===== src/rtl/tow_vga_pkg.sv =====
// ---------------------------------------------------------------------------
// tow_vga_pkg
// Shared constants for the tug-of-war VGA path: 8-bit RGB colours
// ({R[2:0],G[2:0],B[1:0]}), visible screen geometry, winner encodings and
// the rope-position clamp helper used by the frame latch.
// ---------------------------------------------------------------------------
package tow_vga_pkg;

  localparam logic [7:0] COL_BLACK  = 8'h00;
  localparam logic [7:0] COL_WHITE  = 8'hFF;
  localparam logic [7:0] COL_RED    = 8'hE0;
  localparam logic [7:0] COL_BLUE   = 8'h03;
  localparam logic [7:0] COL_ROPE   = 8'hA8;
  localparam logic [7:0] COL_CENTER = 8'h1C;

  localparam int H_VISIBLE = 640;
  localparam int V_VISIBLE = 480;
  localparam logic [9:0] CENTER_X = 10'd320;

  // Latched marker position limits: keep the 8-px marker fully on screen.
  localparam logic [9:0] POS_MIN = 10'd4;
  localparam logic [9:0] POS_MAX = 10'd635;

  typedef enum logic [1:0] {
    WIN_NONE  = 2'b00,
    WIN_LEFT  = 2'b01,
    WIN_RIGHT = 2'b10,
    WIN_BOTH  = 2'b11  // not a legal game result; rendered as no winner
  } winner_e;

  function automatic logic [9:0] clamp_pos(input logic [9:0] p);
    if (p < POS_MIN)      clamp_pos = POS_MIN;
    else if (p > POS_MAX) clamp_pos = POS_MAX;
    else                  clamp_pos = p;
  endfunction

endpackage


===== src/rtl/tow_frame_latch.sv =====
// ---------------------------------------------------------------------------
// tow_frame_latch
// Detects the start of vertical blanking (sampled vOutValid falling on a
// pixel strobe) and, on that event, latches the clamped rope position and
// the winner, advances the 4-bit blink counter and pulses frame_tick for one
// clk on the following clock. Game inputs therefore change only once per
// frame, during blanking.
//
// Ports:
//   clk, rst      clock, asynchronous active-high reset
//   pixel_en      pixel-rate enable
//   v_out_valid   vertical visible flag from the timing counter
//   rope_pos      marker centre x from game logic (unclamped)
//   winner        00 none, 01 left, 10 right, 11 treated as none
//   pos_q         latched, clamped marker centre (reset 320)
//   win_q         latched winner, never 11 (reset 00)
//   blink_cnt     frame counter, wraps 15 -> 0
//   frame_tick    one-clk pulse after each frame event
// ---------------------------------------------------------------------------
module tow_frame_latch
  import tow_vga_pkg::*;
(
  input  logic       clk,
  input  logic       rst,
  input  logic       pixel_en,
  input  logic       v_out_valid,
  input  logic [9:0] rope_pos,
  input  logic [1:0] winner,
  output logic [9:0] pos_q,
  output logic [1:0] win_q,
  output logic [3:0] blink_cnt,
  output logic       frame_tick
);

  logic prev_v;
  logic frame_evt;

  // Previous sample is registered, current one is the live input, so the
  // event coincides with the first blanking strobe.
  assign frame_evt = pixel_en & prev_v & ~v_out_valid;

  always_ff @(posedge clk or posedge rst) begin
    if (rst) begin
      prev_v     <= 1'b1;
      pos_q      <= CENTER_X;
      win_q      <= WIN_NONE;
      blink_cnt  <= 4'd0;
      frame_tick <= 1'b0;
    end else begin
      frame_tick <= frame_evt;
      if (pixel_en) prev_v <= v_out_valid;
      if (frame_evt) begin
        pos_q     <= clamp_pos(rope_pos);
        win_q     <= (winner == WIN_BOTH) ? WIN_NONE : winner;
        blink_cnt <= blink_cnt + 4'd1;
      end
    end
  end

endmodule


===== src/rtl/tow_pixel_renderer.sv =====
// ---------------------------------------------------------------------------
// tow_pixel_renderer
// Two-stage pixel renderer for the tug-of-war display. Stage 1 registers the
// visibility flag, syncs and region hits (rope band, marker, goal lines);
// stage 2 resolves colour priority into rgb and delays the syncs to match.
// Both stages advance only on pixel_en. Game state comes from
// tow_frame_latch, so the picture is stable for a whole frame.
//
// Optional feature: define TOW_CENTER_LINE_EN to draw a 1-px centre line at
// x = 320 (colour 0x1C), ranked just below the goal lines.
//
// Ports:
//   clk, rst                 clock, asynchronous active-high reset
//   pixel_en                 pixel-rate enable
//   horiz_pixel_count        current x
//   vert_pixel_count         current y
//   hSync_in, vSync_in       active-low syncs from the timing counter
//   hOutValid, vOutValid     visible-region flags
//   rope_pos                 marker centre x from game logic
//   winner                   00 none, 01 left, 10 right, 11 as 00
//   rgb                      {R[2:0],G[2:0],B[1:0]}, 2 strobes latency
//   hSync, vSync             syncs delayed to align with rgb
//   frame_tick               one-clk pulse at start of vertical blanking
// ---------------------------------------------------------------------------
module tow_pixel_renderer
  import tow_vga_pkg::*;
#(
  parameter int ROPE_Y0   = 232,
  parameter int MARK_HALF = 4,
  parameter int GOAL_L    = 80,
  parameter int GOAL_R    = 558
) (
  input  logic       clk,
  input  logic       rst,
  input  logic       pixel_en,
  input  logic [9:0] horiz_pixel_count,
  input  logic [9:0] vert_pixel_count,
  input  logic       hSync_in,
  input  logic       vSync_in,
  input  logic       hOutValid,
  input  logic       vOutValid,
  input  logic [9:0] rope_pos,
  input  logic [1:0] winner,
  output logic [7:0] rgb,
  output logic       hSync,
  output logic       vSync,
  output logic       frame_tick
);

  logic [9:0] pos_q;
  logic [1:0] win_q;
  logic [3:0] blink_cnt;

  tow_frame_latch u_frame_latch (
    .clk         (clk),
    .rst         (rst),
    .pixel_en    (pixel_en),
    .v_out_valid (vOutValid),
    .rope_pos    (rope_pos),
    .winner      (winner),
    .pos_q       (pos_q),
    .win_q       (win_q),
    .blink_cnt   (blink_cnt),
    .frame_tick  (frame_tick)
  );

  // ---------------- region hits (combinational, stage-1 inputs) ----------
  // 11-bit arithmetic keeps pos +/- MARK_HALF free of wrap-around.
  logic [10:0] x_w, y_w, mark_lo, mark_hi;
  logic        hit_band, hit_mark, hit_goal_l, hit_goal_r, hit_center;

  always_comb begin
    x_w        = {1'b0, horiz_pixel_count};
    y_w        = {1'b0, vert_pixel_count};
    mark_lo    = {1'b0, pos_q} - 11'(MARK_HALF);
    mark_hi    = {1'b0, pos_q} + 11'(MARK_HALF - 1);
    hit_band   = (y_w >= 11'(ROPE_Y0)) && (y_w <= 11'(ROPE_Y0 + 15));
    // The marker sits on the rope, so it shares the band's rows.
    hit_mark   = hit_band && (x_w >= mark_lo) && (x_w <= mark_hi);
    hit_goal_l = (x_w == 11'(GOAL_L)) || (x_w == 11'(GOAL_L + 1));
    hit_goal_r = (x_w == 11'(GOAL_R)) || (x_w == 11'(GOAL_R + 1));
`ifdef TOW_CENTER_LINE_EN
    hit_center = (horiz_pixel_count == CENTER_X);
`else
    hit_center = 1'b0;
`endif
  end

  // ---------------- stage 1 ----------------------------------------------
  // Coordinates are reduced to hit flags here, so stage 2 needs only flags.
  logic s1_vis, s1_hs, s1_vs;
  logic s1_band, s1_mark, s1_goal_l, s1_goal_r, s1_center;

  always_ff @(posedge clk or posedge rst) begin
    if (rst) begin
      s1_vis    <= 1'b0;
      s1_hs     <= 1'b1;
      s1_vs     <= 1'b1;
      s1_band   <= 1'b0;
      s1_mark   <= 1'b0;
      s1_goal_l <= 1'b0;
      s1_goal_r <= 1'b0;
      s1_center <= 1'b0;
    end else if (pixel_en) begin
      s1_vis    <= hOutValid & vOutValid;
      s1_hs     <= hSync_in;
      s1_vs     <= vSync_in;
      s1_band   <= hit_band;
      s1_mark   <= hit_mark;
      s1_goal_l <= hit_goal_l;
      s1_goal_r <= hit_goal_r;
      s1_center <= hit_center;
    end
  end

  // ---------------- stage 2: priority mux --------------------------------
  logic       flash;
  logic [7:0] rgb_next;

  always_comb begin
    flash    = (win_q != WIN_NONE) && blink_cnt[3];
    rgb_next = COL_BLACK;
    if (!s1_vis)        rgb_next = COL_BLACK;
    else if (s1_mark)   rgb_next = COL_WHITE;
    else if (s1_goal_l) rgb_next = COL_RED;
    else if (s1_goal_r) rgb_next = COL_BLUE;
    else if (s1_center) rgb_next = COL_CENTER;
    else if (s1_band)   rgb_next = COL_ROPE;
    else if (flash)     rgb_next = (win_q == WIN_LEFT) ? COL_RED : COL_BLUE;
    else                rgb_next = COL_BLACK;
  end

  always_ff @(posedge clk or posedge rst) begin
    if (rst) begin
      rgb   <= COL_BLACK;
      hSync <= 1'b1;
      vSync <= 1'b1;
    end else if (pixel_en) begin
      rgb   <= rgb_next;
      hSync <= s1_hs;
      vSync <= s1_vs;
    end
  end

endmodule


===== config.mk =====
export PLATFORM = asap7
export DESIGN_NAME = tow_pixel_renderer
export DESIGN_NICKNAME = d
export VERILOG_FILES = /design/src/rtl/tow_vga_pkg.sv /design/src/rtl/tow_frame_latch.sv /design/src/rtl/tow_pixel_renderer.sv
export SDC_FILE = /design/constraint.sdc
export NUM_CORES = 1
export LEC_CHECK = 0
export BUFFER_PORTS_ARGS = -buffer_cell BUFx2_ASAP7_75t_R
export CORE_MARGIN = 1
export CORE_UTILIZATION = 43
export CORNER = TC
export DETAILED_ROUTE_END_ITERATION = 16
export PLACE_DENSITY = 0.75
export SLEW_MARGIN = 20
export SYNTH_ARGS = -nofsm -noshare
export SYNTH_HDL_FRONTEND = slang
export SYNTH_SLANG_ARGS = --single-unit

===== constraint.sdc =====
# times in ps, capacitances in fF
create_clock -name clk -period 875 [get_ports clk]
set_clock_uncertainty 20 [all_clocks]
set_input_delay 87.5 -clock clk [delete_from_list [all_inputs] [get_ports clk]]
set_output_delay 87.5 -clock clk [all_outputs]
set_load 1 [all_outputs]

# == Yosys cells after proc, flatten, opt, wreduce, memory -nomap -nowiden ==
# Cells that the tools add are included.
# word_totals
reg_bits,35
latchBits,0
ramBits,0
rom_bits,0
input_bits,39
elab_cells,51
mem_count,0
# op_classes
addsub,3
multipliers,0
div_mod_pow,0
magnitude_cmp,6
n_eq_ne,6
shift,0
n_mux,10
bitwise,4
reduce_logical,7
# ops
operator,n
$mux W8,7
$eq A10 B10 Y1 const B,2
$eq A10 B7 Y1 const B,2
$mux W10,2
$add A10 B2 Y11 const B,1
$ge A10 B11 Y1,1
$le A10 B11 Y1,1
$sub A10 B3 Y11 const B,1
$ge A10 B8 Y1 const B,1
$gt A10 B10 Y1 const B,1
$le A10 B8 Y1 const B,1
$lt A10 B3 Y1 const B,1
$add A4 B1 Y4 const B,1
$logic_and A1 B1 Y1,4
$and A1 B1 Y1,3
$eq A2 B1 Y1 const B,1
$eq A2 B2 Y1 const B,1
$logic_or A1 B1 Y1,2
$mux W2,1
$reduce_bool A2 Y1,1
$not A1 Y1,1

# == Logic depth before layout (Yosys ltp) ==
# Gate-level depths: netlist (run 1).
# logic_depth
depth_word,8
mapped_depth,8

# == By module ==
# From an unflattened synthesis (run 1), not the netlist that was laid out.
# unflattened
cells_unflattened,304
hier_area_um2,39.526
# modules_own_cells
mod,n_inst,cells_per_inst,area_each_um2,seq_area_each_um2
tow_pixel_renderer,1,215,25.340,5.307
tow_frame_latch,1,89,14.186,6.823

# == Least setup slack after synthesis (run 1) ==
# Ideal clock, no wire load.
# synth_path
path_kind,register to register
from,register u_frame_latch.pos_q[3]
to,register s1_mark
setup_ps,19.0
arrival_ps,294.5
required_time_ps,836.0
path_slack_ps,541.5
path_stages_with_launch,9
n_path_buf,1
cell_sequence,DFFASRHQNx1 BUFx2 OR4x1 NOR2x1 XNOR2x2 NAND2x1 AO211x2 AO31x2 AO31x2
# synth_between
elab_chain_len,4
elab_cells_between_ends,6
# synth_rtl
item,line,rtl
from (decl),tow_frame_latch.sv:29,"output logic [9:0] pos_q,"
from (signal assigned),tow_frame_latch.sv:53,pos_q <= clamp_pos(rope_pos);
$sub A10 B3 Y11,tow_pixel_renderer.sv:75,"mark_lo = {1'b0, pos_q} - 11'(MARK_HALF);"
$ge A10 B11 Y1,tow_pixel_renderer.sv:79,hit_mark = hit_band && (x_w >= mark_lo) && (x_w <= mark_hi);
$logic_and A1 B1 Y1,tow_pixel_renderer.sv:79,
$logic_and A1 B1 Y1 (*),tow_pixel_renderer.sv:79,
to (signal assigned),tow_pixel_renderer.sv:109,s1_mark <= hit_mark;
to (decl),tow_pixel_renderer.sv:92,"logic s1_band, s1_mark, s1_goal_l, s1_goal_r, s1_center;"
# Mark *: on every way between the ends. The rest lies on a longest branch, timed or not.
# A chain may end at the register's enable or synchronous reset.

# == Worst setup path in the final report (run 1) ==
# layout_path
from,input pixel_en
to,register u_frame_latch.pos_q[2]
# layout_between
elab_chain_len,2
# layout_rtl
item,line,rtl
from (decl),tow_pixel_renderer.sv:35,"input logic pixel_en,"
$and A1 B1 Y1 (2 in series),tow_frame_latch.sv:40,assign frame_evt = pixel_en & prev_v & ~v_out_valid;
# No other way between the ends.

==> impl_metrics.tcl, run 1 <==
set metrics [dict create \
    grt_max_degree 33 \
    rsz0062_at_grt "false" \
    yosysTopAreaCell "DFFASRHQNx1" \
    tightest_slew_ps 132 \
    via_count 2709 \
    cpPeakStageDelay_ps 74 \
    viasPerCell 6.61 \
    fmaxAchievable_mhz 2400 \
    io_buffers 46 \
    cts-root-buf "BUFx2" \
    endpoint_kind "flip-flop" \
    crit_arrival_ps 428 \
    overflow 0 \
    dieArea_um2 128 \
    ys_types 39 \
    wl_m2_um 266 \
    clk_pin_slew_worst_paths_ps 27 \
    wirelength_um 675 \
    crit_family "buffers and inverters" \
    dp_hpwl_um 528 \
    p_int_uw 81.1 \
    start_util_pct 43.8 \
    power.switching_uw 51.1 \
    diodes 0 \
    ys_warn_count 1 \
    syn_to_final_growth_pct 14.0 \
    ios 50 \
    min_path_cells 1 \
    min_delay_worst_endpoint "rgb[4]" \
    critical_path.max_fanout 18 \
    nNetsFinal 383 \
    die_w_um 11.3 \
    path_buf_inv 3 \
    setup_violations 0 \
    synth_top_flop_cell "DFFASRHQNx1" \
    slew_violations 0 \
    die_h_um 11.3 \
    tritoncts "built" \
    dr_wl_m4_um 63 \
    cellLeakagePower_nw 27.9 \
    critPathKind "in -> reg" \
    critical_path_required_ps 887 \
    gp_congestion 0.539 \
    min_period_ps 416 \
    hold_class "reg -> reg" \
    drc 0 \
    drtPass1Iterations 4 \
    crit_slowest_cell "INVx1" \
    r2r_cells 7 \
    synthCells 282 \
    m3_length_um 326 \
    synthArstFlopShare_pct 100 \
    grt_pass1_vias 2593 \
    ant_nets 0 \
    post-route-period-util_pct 47.6 \
    avgSynthCellArea_um2 0.132 \
    highest_layer "M5" \
    synth.top_cell.area_share_pct 32.7 \
    drive_gt1_share_pct 34.2 \
    cp-start-kind "primary input" \
    ys_top_cells_by_area "DFFASRHQNx1 (33%), OA21x2 (5.2%), AO21x1 (5.2%)" \
    p_seq_share_pct 41.6 \
    row_count 34 \
    pwr-share-comb_pct 44.1 \
    cts.sinks 32 \
    crit_chain "BUFx2, INVx1, OR3x1, INVx1, NAND2x1, AO21x1, OA21x2" \
    final.setup.tns_ps 0 \
    status "completed" \
    grt_pass1_wl_mm 1.14 \
    yosysSeqAreaShare_pct 32.7 \
    drt_iter0_markers 87 \
    synthTopCellsByCount "INVx1 (37), DFFASRHQNx1 (32), AO21x1 (22)" \
    clk_latency_ps 49 \
    cts-buffers-inserted 5 \
    synth_area_um2 37.2 \
    core_um2 84.8 \
    p_total_uw 132 \
    reg2reg_slack_ps 490 \
    clkPwrFrac_pct 14.3 \
    min_from "rgb[4]" \
    clk_path_buf_depth 2 \
    track_usage_pct 6.81 \
    postCtsSetupRepairBufs 0 \
    hold_violations 0 \
    h-tree-depth 2 \
    cpMostUsedCell "INVx1" \
    post_cts_resized 0 \
    synth-seq-cells 32 \
    yosysMostFrequentCell "INVx1" \
    wl_per_cell_um 1.65 \
    slew_headroom_pct 58.8 \
    rr_startpoint "u_frame_latch.pos_q[3]" \
    cts_hold_buffers 0 \
    cap_viol_max_count 0 \
    irDropWorstVdd_mv 0.690 \
    power_density_mw_per_mm2 3120 \
    timing.hold.ws_ps 35.5 \
    power_switching_share_pct 38.6 \
    reg2reg_to "s1_mark" \
    nFillCells 471 \
]
[through the flow]
| stage | worst slack (ps) | cells | cell area (um2) | util [%] |
|---|---|---|---|---|
| floorplan | 542 | 313 | 38.5 | - |
| global placement | 407 | 405 | 42.0 | 49.5 |
| detailed placement | 405 | 405 | 42.0 | 49.5 |
| CTS | 459 | 410 | 42.4 | 50.0 |
| global route | 441 | 410 | 42.4 | 50.0 |
| finish | 459 | 410 | 42.4 | 50.0 |
[kinds of logic after synthesis]
family / synth area share, %
compound gates: 25.8
xor+xnor: 7.81
fa+ha+maj: 1.41
buf+inv: 9.58
flops: 32.7
other cells: 0.118
simple gates: 22.6
[cell usage in the layout, fill, tap and decap left out, types with 3 or more instances in the layout]
master,n
AO21x1,22
NOR2x1,8
MAJx2,4
AOI211x1,4
NAND3x1,3
OA21x2,19
BUFx2,51
OR5x1,4
AND2x2,9
XNOR2x2,8
OA211x2,5
OAI21x1,10
OR4x1,7
DFFASRHQNx1,32
AO221x1,5
OR3x1,18
NAND2x1,16
TIEHIx1,32
AND5x1,3
AND4x1,3
AND3x1,12
INVx1,37
XOR2x2,9
[worst max-delay path by stage]
stage | start | to | slack [ps] | depth (start not counted)
floorplan | u_frame_latch.pos_q[3] | s1_mark | 542 | 8
global placement | pixel_en | u_frame_latch.pos_q[2] | 407 | 7
detailed placement | pixel_en | u_frame_latch.pos_q[2] | 405 | 7
CTS | pixel_en | u_frame_latch.pos_q[2] | 459 | 7
global route | pixel_en | u_frame_latch.pos_q[2] | 441 | 7
finish | pixel_en | u_frame_latch.pos_q[2] | 459 | 7
[state kept, by name, summed over array words and instances (netlist names)]
signal and cells:
hSync 1, s1_band 1, u_frame_latch.win_q 2, s1_vs 1, u_frame_latch.blink_cnt 4, s1_mark 1
rgb 5, s1_goal_l 1, s1_goal_r 1, vSync 1, s1_hs 1, s1_vis 1
u_frame_latch.prev_v 1, u_frame_latch.frame_tick 1, u_frame_latch.pos_q 10
[final cells by class]
type,instances,area [um2],area share [%]
Tap cell,68,1.98,4.68
Inverter,37,1.62,3.82
Sequential cell,32,12.1,28.6
Clock buffer,5,0.365,0.861
Timing Repair Buffer,47,3.44,8.12
Tie cell,32,1.40,3.30
Multi-Input combinational cell,189,21.4,50.6
[power by group through the flow]
stage	registers (mW)	logic, mW	clock network (mW)
after floorplan	0.0498	0.0591	0
after global placement	0.0559	0.0575	0
after detailed placement	0.0562	0.0582	0
after CTS	0.0551	0.0583	0.0190
after global routing	0.0559	0.0611	0.0204
final	0.0550	0.0583	0.0189
[metal layers]
| metal | global-route usage [%] | vias up |
|---|---|---|
| M6 | 0 | 0 |
| M3 | 13.4 | 132 |
| M5 | 1.54 | 0 |
| M2 | 15.7 | 1483 |
| M1 | - | 1072 |
| M7 | 0 | - |
| M4 | 2.58 | 22 |
Power figures use the tool's default switching activity.
==> run 2, diff against run 1 <==
==> constraint.sdc (replaced) <==
# times in ps, capacitances in fF
create_clock -name clk -period 410 [get_ports clk]
set_clock_uncertainty 20 [all_clocks]
set_input_delay 41 -clock clk [delete_from_list [all_inputs] [get_ports clk]]
set_output_delay 41 -clock clk [all_outputs]
set_load 1 [all_outputs]
==> run 2 against run 1 <==
Compared with the run above:
- clock-buffer cell count grew 2
- flip-flop and latch count is the same
- clock power grew to 3.1 times the previous value
- combinational power grew 130%
- non-clock buffer count grew 18
- die area is the same
- global-route usage is essentially flat
- first-iteration DRC count is the same
- worst setup slack lost 410 ps
- critical path depth is the same
- sequential power grew 100%
- power grew 130%
- critical path type is now reg -> reg
- largest cell class unchanged
- highest routed layer unchanged
==> impl_metrics.tcl, run 2 (synthesis results as in run 1) <==
set metrics [dict create \
    ant_nets 0 \
    fmaxAchievable_mhz 2780 \
    drc 0 \
    postCtsSetupRepairBufs 0 \
    grt_pass1_wl_mm 1.14 \
    cellLeakagePower_nw 30.0 \
    die_w_um 11.3 \
    endpoint_kind "flip-flop" \
    via_count 2790 \
    gp_congestion 0.547 \
    grt_max_degree 24 \
    drive_gt1_share_pct 37.8 \
    hold_violations 0 \
    m4_usage_pct 2.87 \
    slew_violations 0 \
    critical_path_required_ps 425 \
    clk_latency_ps 52 \
    irDropWorstVdd_mv 2.14 \
    grtUsagem2_pct 14.8 \
    final_cell_area_um2 44.1 \
    cts.sinks 32 \
    dpl-instance-area_um2 42.5 \
    largest_reg_flops 10 \
    syn_to_final_growth_pct 18.7 \
    cp-start-kind "flip-flop" \
    grt_use_m3_pct 13.8 \
    io_buffers 46 \
    core_um2 84.8 \
    largestRegisters "u_frame_latch.pos_q (10), rgb (5), u_frame_latch.blink_cnt (4)" \
    rsz0062_at_grt "false" \
    tightest_slew_ps 220 \
    dp_hpwl_um 543 \
    overflow 0 \
    row_count 34 \
    dieArea_um2 128 \
    layout_setup_ws_ps 50.2 \
    layout_commonest_cell "BUFx2" \
    die_h_um 11.3 \
    final.setup.tns_ps 0 \
    start_util_pct 43.8 \
    clk_pin_slew_worst_paths_ps 28 \
    h-tree-depth 2 \
    post-route-period-util_pct 87.8 \
    nNetsFinal 401 \
    wl_per_cell_um 1.62 \
    place_worst_setup_slack_ps 56.9 \
    ios 50 \
    regMostFlops "u_frame_latch.pos_q" \
    crit_arrival_ps 375 \
    min_period_ps 360 \
    slew_headroom_pct 31.4 \
    critical_path.max_fanout 14 \
    status "completed" \
    viasPerCell 6.49 \
    grt-busiest-layer "M2" \
    diodes 0 \
    track_usage_pct 6.81 \
    setup_violations 0 \
    tritoncts "built" \
    finalNonFillerCells 430 \
    mostFrequentLayoutCells "BUFx2 (63), INVx1 (37), DFFASRHQNx1 (32), TIEHIx1 (32), AO21x1 (22)" \
    drt_iter0_markers 87 \
    critPathKind "reg -> reg" \
    power_density_mw_per_mm2 6920 \
    wirelength_um 695 \
    cts-buffers-inserted 5 \
    cts-root-buf "BUFx2" \
    final_util_pct 52.0 \
    hold_class "in -> reg" \
    clk_path_buf_depth 2 \
    cap_viol_max_count 0 \
    drtPass1Iterations 4 \
    grt_pass1_vias 2660 \
    dp.cells 411 \
]
-- run 2: cell types whose count changed in the layout (fill, tap and decap cells not counted), sizes merged --
cell,change
BUF,+20
-- run 2: what timing repair did --
action	CTS	global route
setup endpoints to repair	0	0
hold buffers	10	2
endpoints found under the hold margin	8	2
resized for setup	0	0
-- run 2: layout make-up --
| type | instances | area, um2 |
|---|---|---|
| inverter | 37 | 1.62 |
| timing repair buffer | 65 | 4.84 |
| clock buffer | 7 | 0.714 |
| tap | 68 | 1.98 |
| fill | 440 | 40.7 |
| sequential | 32 | 12.1 |
| multi-input combinational | 189 | 21.4 |
| tie | 32 | 1.40 |
-- run 2: final timing paths --
path                            slack [ps]                        to              startpoint  cells past startpoint
min in group asynchronous               17  u_frame_latch.frame_tick                     rst                      2
worst max register to register          50                   s1_mark  u_frame_latch.pos_q[4]                      7
worst min register to register          35                    rgb[4]                  rgb[4]                      1
worst max-delay path                    50                   s1_mark  u_frame_latch.pos_q[4]                      7
worst min-delay path                     4    u_frame_latch.pos_q[0]             rope_pos[0]                      4
max in group asynchronous              255                   s1_mark                     rst                      3
-- run 2: where the power goes --
part,internal [mW],switching (mW)
combinational,0.0720,0.0630
clock,0.0286,0.0301
sequential,0.0922,0.0193
-- run 2: stage by stage --
step / total power, mW / hold slack, ps
global placement: 0.245 / 36.2
CTS: 0.306 / 1.39
floorplan: 0.232 / 28.8
finish: 0.305 / 3.64
detailed placement: 0.247 / 37.1
global route: 0.316 / 1.08
-- run 2: routing by layer --
metal | wire (um) | vias to the layer above
M1 | - | 1110
M2 | 265 | 1516
M3 | 336 | 141
M4 | 73 | 23
M5 | 19 | 0
M6 | 0 | 0
M7 | 0 | -
-- run 2: critical path: stages (launching register included) --
cell         delay (ps)
DFFASRHQNx1         103
AND4x1               59
AND3x1               43
INVx1                20
OA211x2              35
OR3x1                29
INVx1                11
AO31x2               21
==> run 3, diff against run 2 <==
--- a/config.mk
+++ b/config.mk
@@ -6,6 +6,7 @@
 export NUM_CORES = 1
 export LEC_CHECK = 0
 export BUFFER_PORTS_ARGS = -buffer_cell BUFx2_ASAP7_75t_R
+export CAP_MARGIN = 10
 export CORE_MARGIN = 1
 export CORE_UTILIZATION = 43
 export CORNER = TC
==> constraint.sdc (replaced) <==
# times in ps, capacitances in fF
create_clock -name clk -period 390 [get_ports clk]
set_clock_uncertainty 20 [all_clocks]
set_input_delay 39 -clock clk [delete_from_list [all_inputs] [get_ports clk]]
set_output_delay 39 -clock clk [all_outputs]
set_load 1 [all_outputs]
==> run 3 against run 2 <==
Compared with the run above:
- final cell count increased by 0.93%
- clock power fell by 1%
- routed wire length increased by 1.0%
- via count is 1.4% higher
- flip-flop and latch count stayed put
- maximum frequency is 1.5% higher
- worst hold slack worse by 1.4 ps
- register-to-register slack got worse by 15 ps
- non-clock buffer count is 3 higher
- worst setup slack got worse by 15 ps
- sequential share of layout area is 0.13 points lower
- highest routed layer unchanged
==> impl_metrics.tcl, run 3 (synthesis results as in run 1) <==
set metrics [dict create \
    fmaxAchievable_mhz 2820 \
    final.setup.tns_ps 0 \
    drt_iter0_markers 70 \
    grt_pass1_vias 2596 \
    ios 50 \
    hold_violations 0 \
    m3_length_um 334 \
    wl_m2_um 282 \
    track_usage_pct 6.99 \
    io_buffers 46 \
    dp_hpwl_um 547 \
    drc 0 \
    die_w_um 11.3 \
    cellLeakagePower_nw 30.1 \
    post_cts_resized 0 \
    nNetsFinal 404 \
    power_density_mw_per_mm2 7190 \
    cpPeakStageDelay_ps 93 \
    slew_violations 0 \
    timing.hold.ws_ps 2.25 \
    tritoncts "built" \
    gp_congestion 0.521 \
    hold_class "in -> reg" \
    critical_path_required_ps 404 \
    endpoint_kind "flip-flop" \
    clk_pin_slew_worst_paths_ps 29 \
    dieArea_um2 128 \
    slew_headroom_pct 44.9 \
    rsz0062_at_grt "false" \
    layout_commonest_cell "BUFx2" \
    drive_gt1_share_pct 38.5 \
    cap_viol_max_count 0 \
    cp-start-kind "flip-flop" \
    overflow 0 \
    clk_path_buf_depth 2 \
    dr_wl_m4_um 67 \
    cts-root-buf "BUFx2" \
    drtPass1Iterations 4 \
    h-tree-depth 2 \
    crit_chain "XOR2x2, OR5x1, OA31x2, AO221x1, AOI211x1, AO31x2, AO31x2" \
    cpMostUsedCell "AO31x2" \
    clk_latency_ps 51 \
    ant_nets 0 \
    post-route-period-util_pct 90.9 \
    regMostFlops "u_frame_latch.pos_q" \
    cts-buffers-inserted 5 \
    irDropWorstVdd_mv 1.67 \
    largestRegisters "u_frame_latch.pos_q (10), rgb (5), u_frame_latch.blink_cnt (4)" \
    grt_pass1_wl_mm 1.16 \
    wl_per_cell_um 1.62 \
    status "completed" \
    cts.sinks 32 \
    critical_path.max_fanout 10 \
    grt_max_degree 18 \
    syn_to_final_growth_pct 19.3 \
    core_um2 84.8 \
    crit_arrival_ps 369 \
    die_h_um 11.3 \
    mostFrequentLayoutCells "BUFx2 (67), INVx1 (37), DFFASRHQNx1 (32), TIEHIx1 (32), AO21x1 (22)" \
    final_util_pct 52.3 \
    wirelength_um 702 \
    row_count 34 \
    viasPerCell 6.52 \
    critPathKind "reg -> reg" \
    postCtsSetupRepairBufs 0 \
    largest_reg_flops 10 \
    crit_slowest_cell "DFFASRHQNx1" \
    start_util_pct 43.8 \
    via_count 2829 \
    setup_violations 0 \
    tightest_slew_ps 176 \
    min_period_ps 355 \
    diodes 0 \
]
## run 3: cell types whose count changed in the layout (fill, tap and decap cells not counted), sizes merged
cell	previous run	this run
BUF	72	76
## run 3: per-stage QoR
step / instances / setup WS (ps) / instance area [um2] / power (mW)
5_1_grt: 434 / 25.9 / 44.3 / 0.330
2_1_floorplan: 313 / 56.5 / 38.5 / 0.244
3_5_place_dp: 412 / 43.5 / 42.6 / 0.261
4_1_cts: 432 / 35.9 / 44.2 / 0.318
3_3_place_gp: 412 / 45.6 / 42.6 / 0.259
6_report: 434 / 35.3 / 44.3 / 0.319
## run 3: layout make-up
class	count	area [um2]
sequential	32	12.1
inverter	37	1.62
timing repair buffer	68	5.07
multi-input combinational	189	21.4
tap	68	1.98
tie	32	1.40
clock buffer	8	0.685
fill	476	40.5
## run 3: power breakdown
part / internal [mW] / switching, mW / total [mW]
clock network: 0.0265 / 0.0315 / 0.0580
registers: 0.0969 / 0.0198 / 0.117
logic: 0.0766 / 0.0673 / 0.144
total: 0.200 / 0.119 / 0.319
## run 3: worst paths after layout
check,to,slack (ps),cells past startpoint,from
setup / recovery,s1_mark,35,7,u_frame_latch.pos_q[6]
hold / removal,u_frame_latch.pos_q[0],2,4,rope_pos[0]
setup reg to reg,s1_mark,35,7,u_frame_latch.pos_q[6]
hold reg to reg,rgb[3],35,1,rgb[3]
max in group asynchronous,u_frame_latch.pos_q[1],252,3,rst
min in group asynchronous,u_frame_latch.frame_tick,2,2,rst
## run 3: routing by layer
metal  track usage [%]  share of wire (%)
M5                1.74                2.4
M2                16.6                 40
M4                2.58                9.5
M3                13.3                 48
M6                   0                  0
M7                   0                  0
## run 3: repair_timing
| item | 4_1_cts | 5_1_grt |
|---|---|---|
| setup endpoints to repair | 0 | 0 |
| hold endpoints to repair | 10 | 2 |
| hold buffers | 12 | 2 |
## run 3: critical path, delay by kind of cell, from the launching register on
family	cells	cell delay (ps)
simple gates	1	47
xor+xnor	1	44
compound gates	5	132
flops	1	93
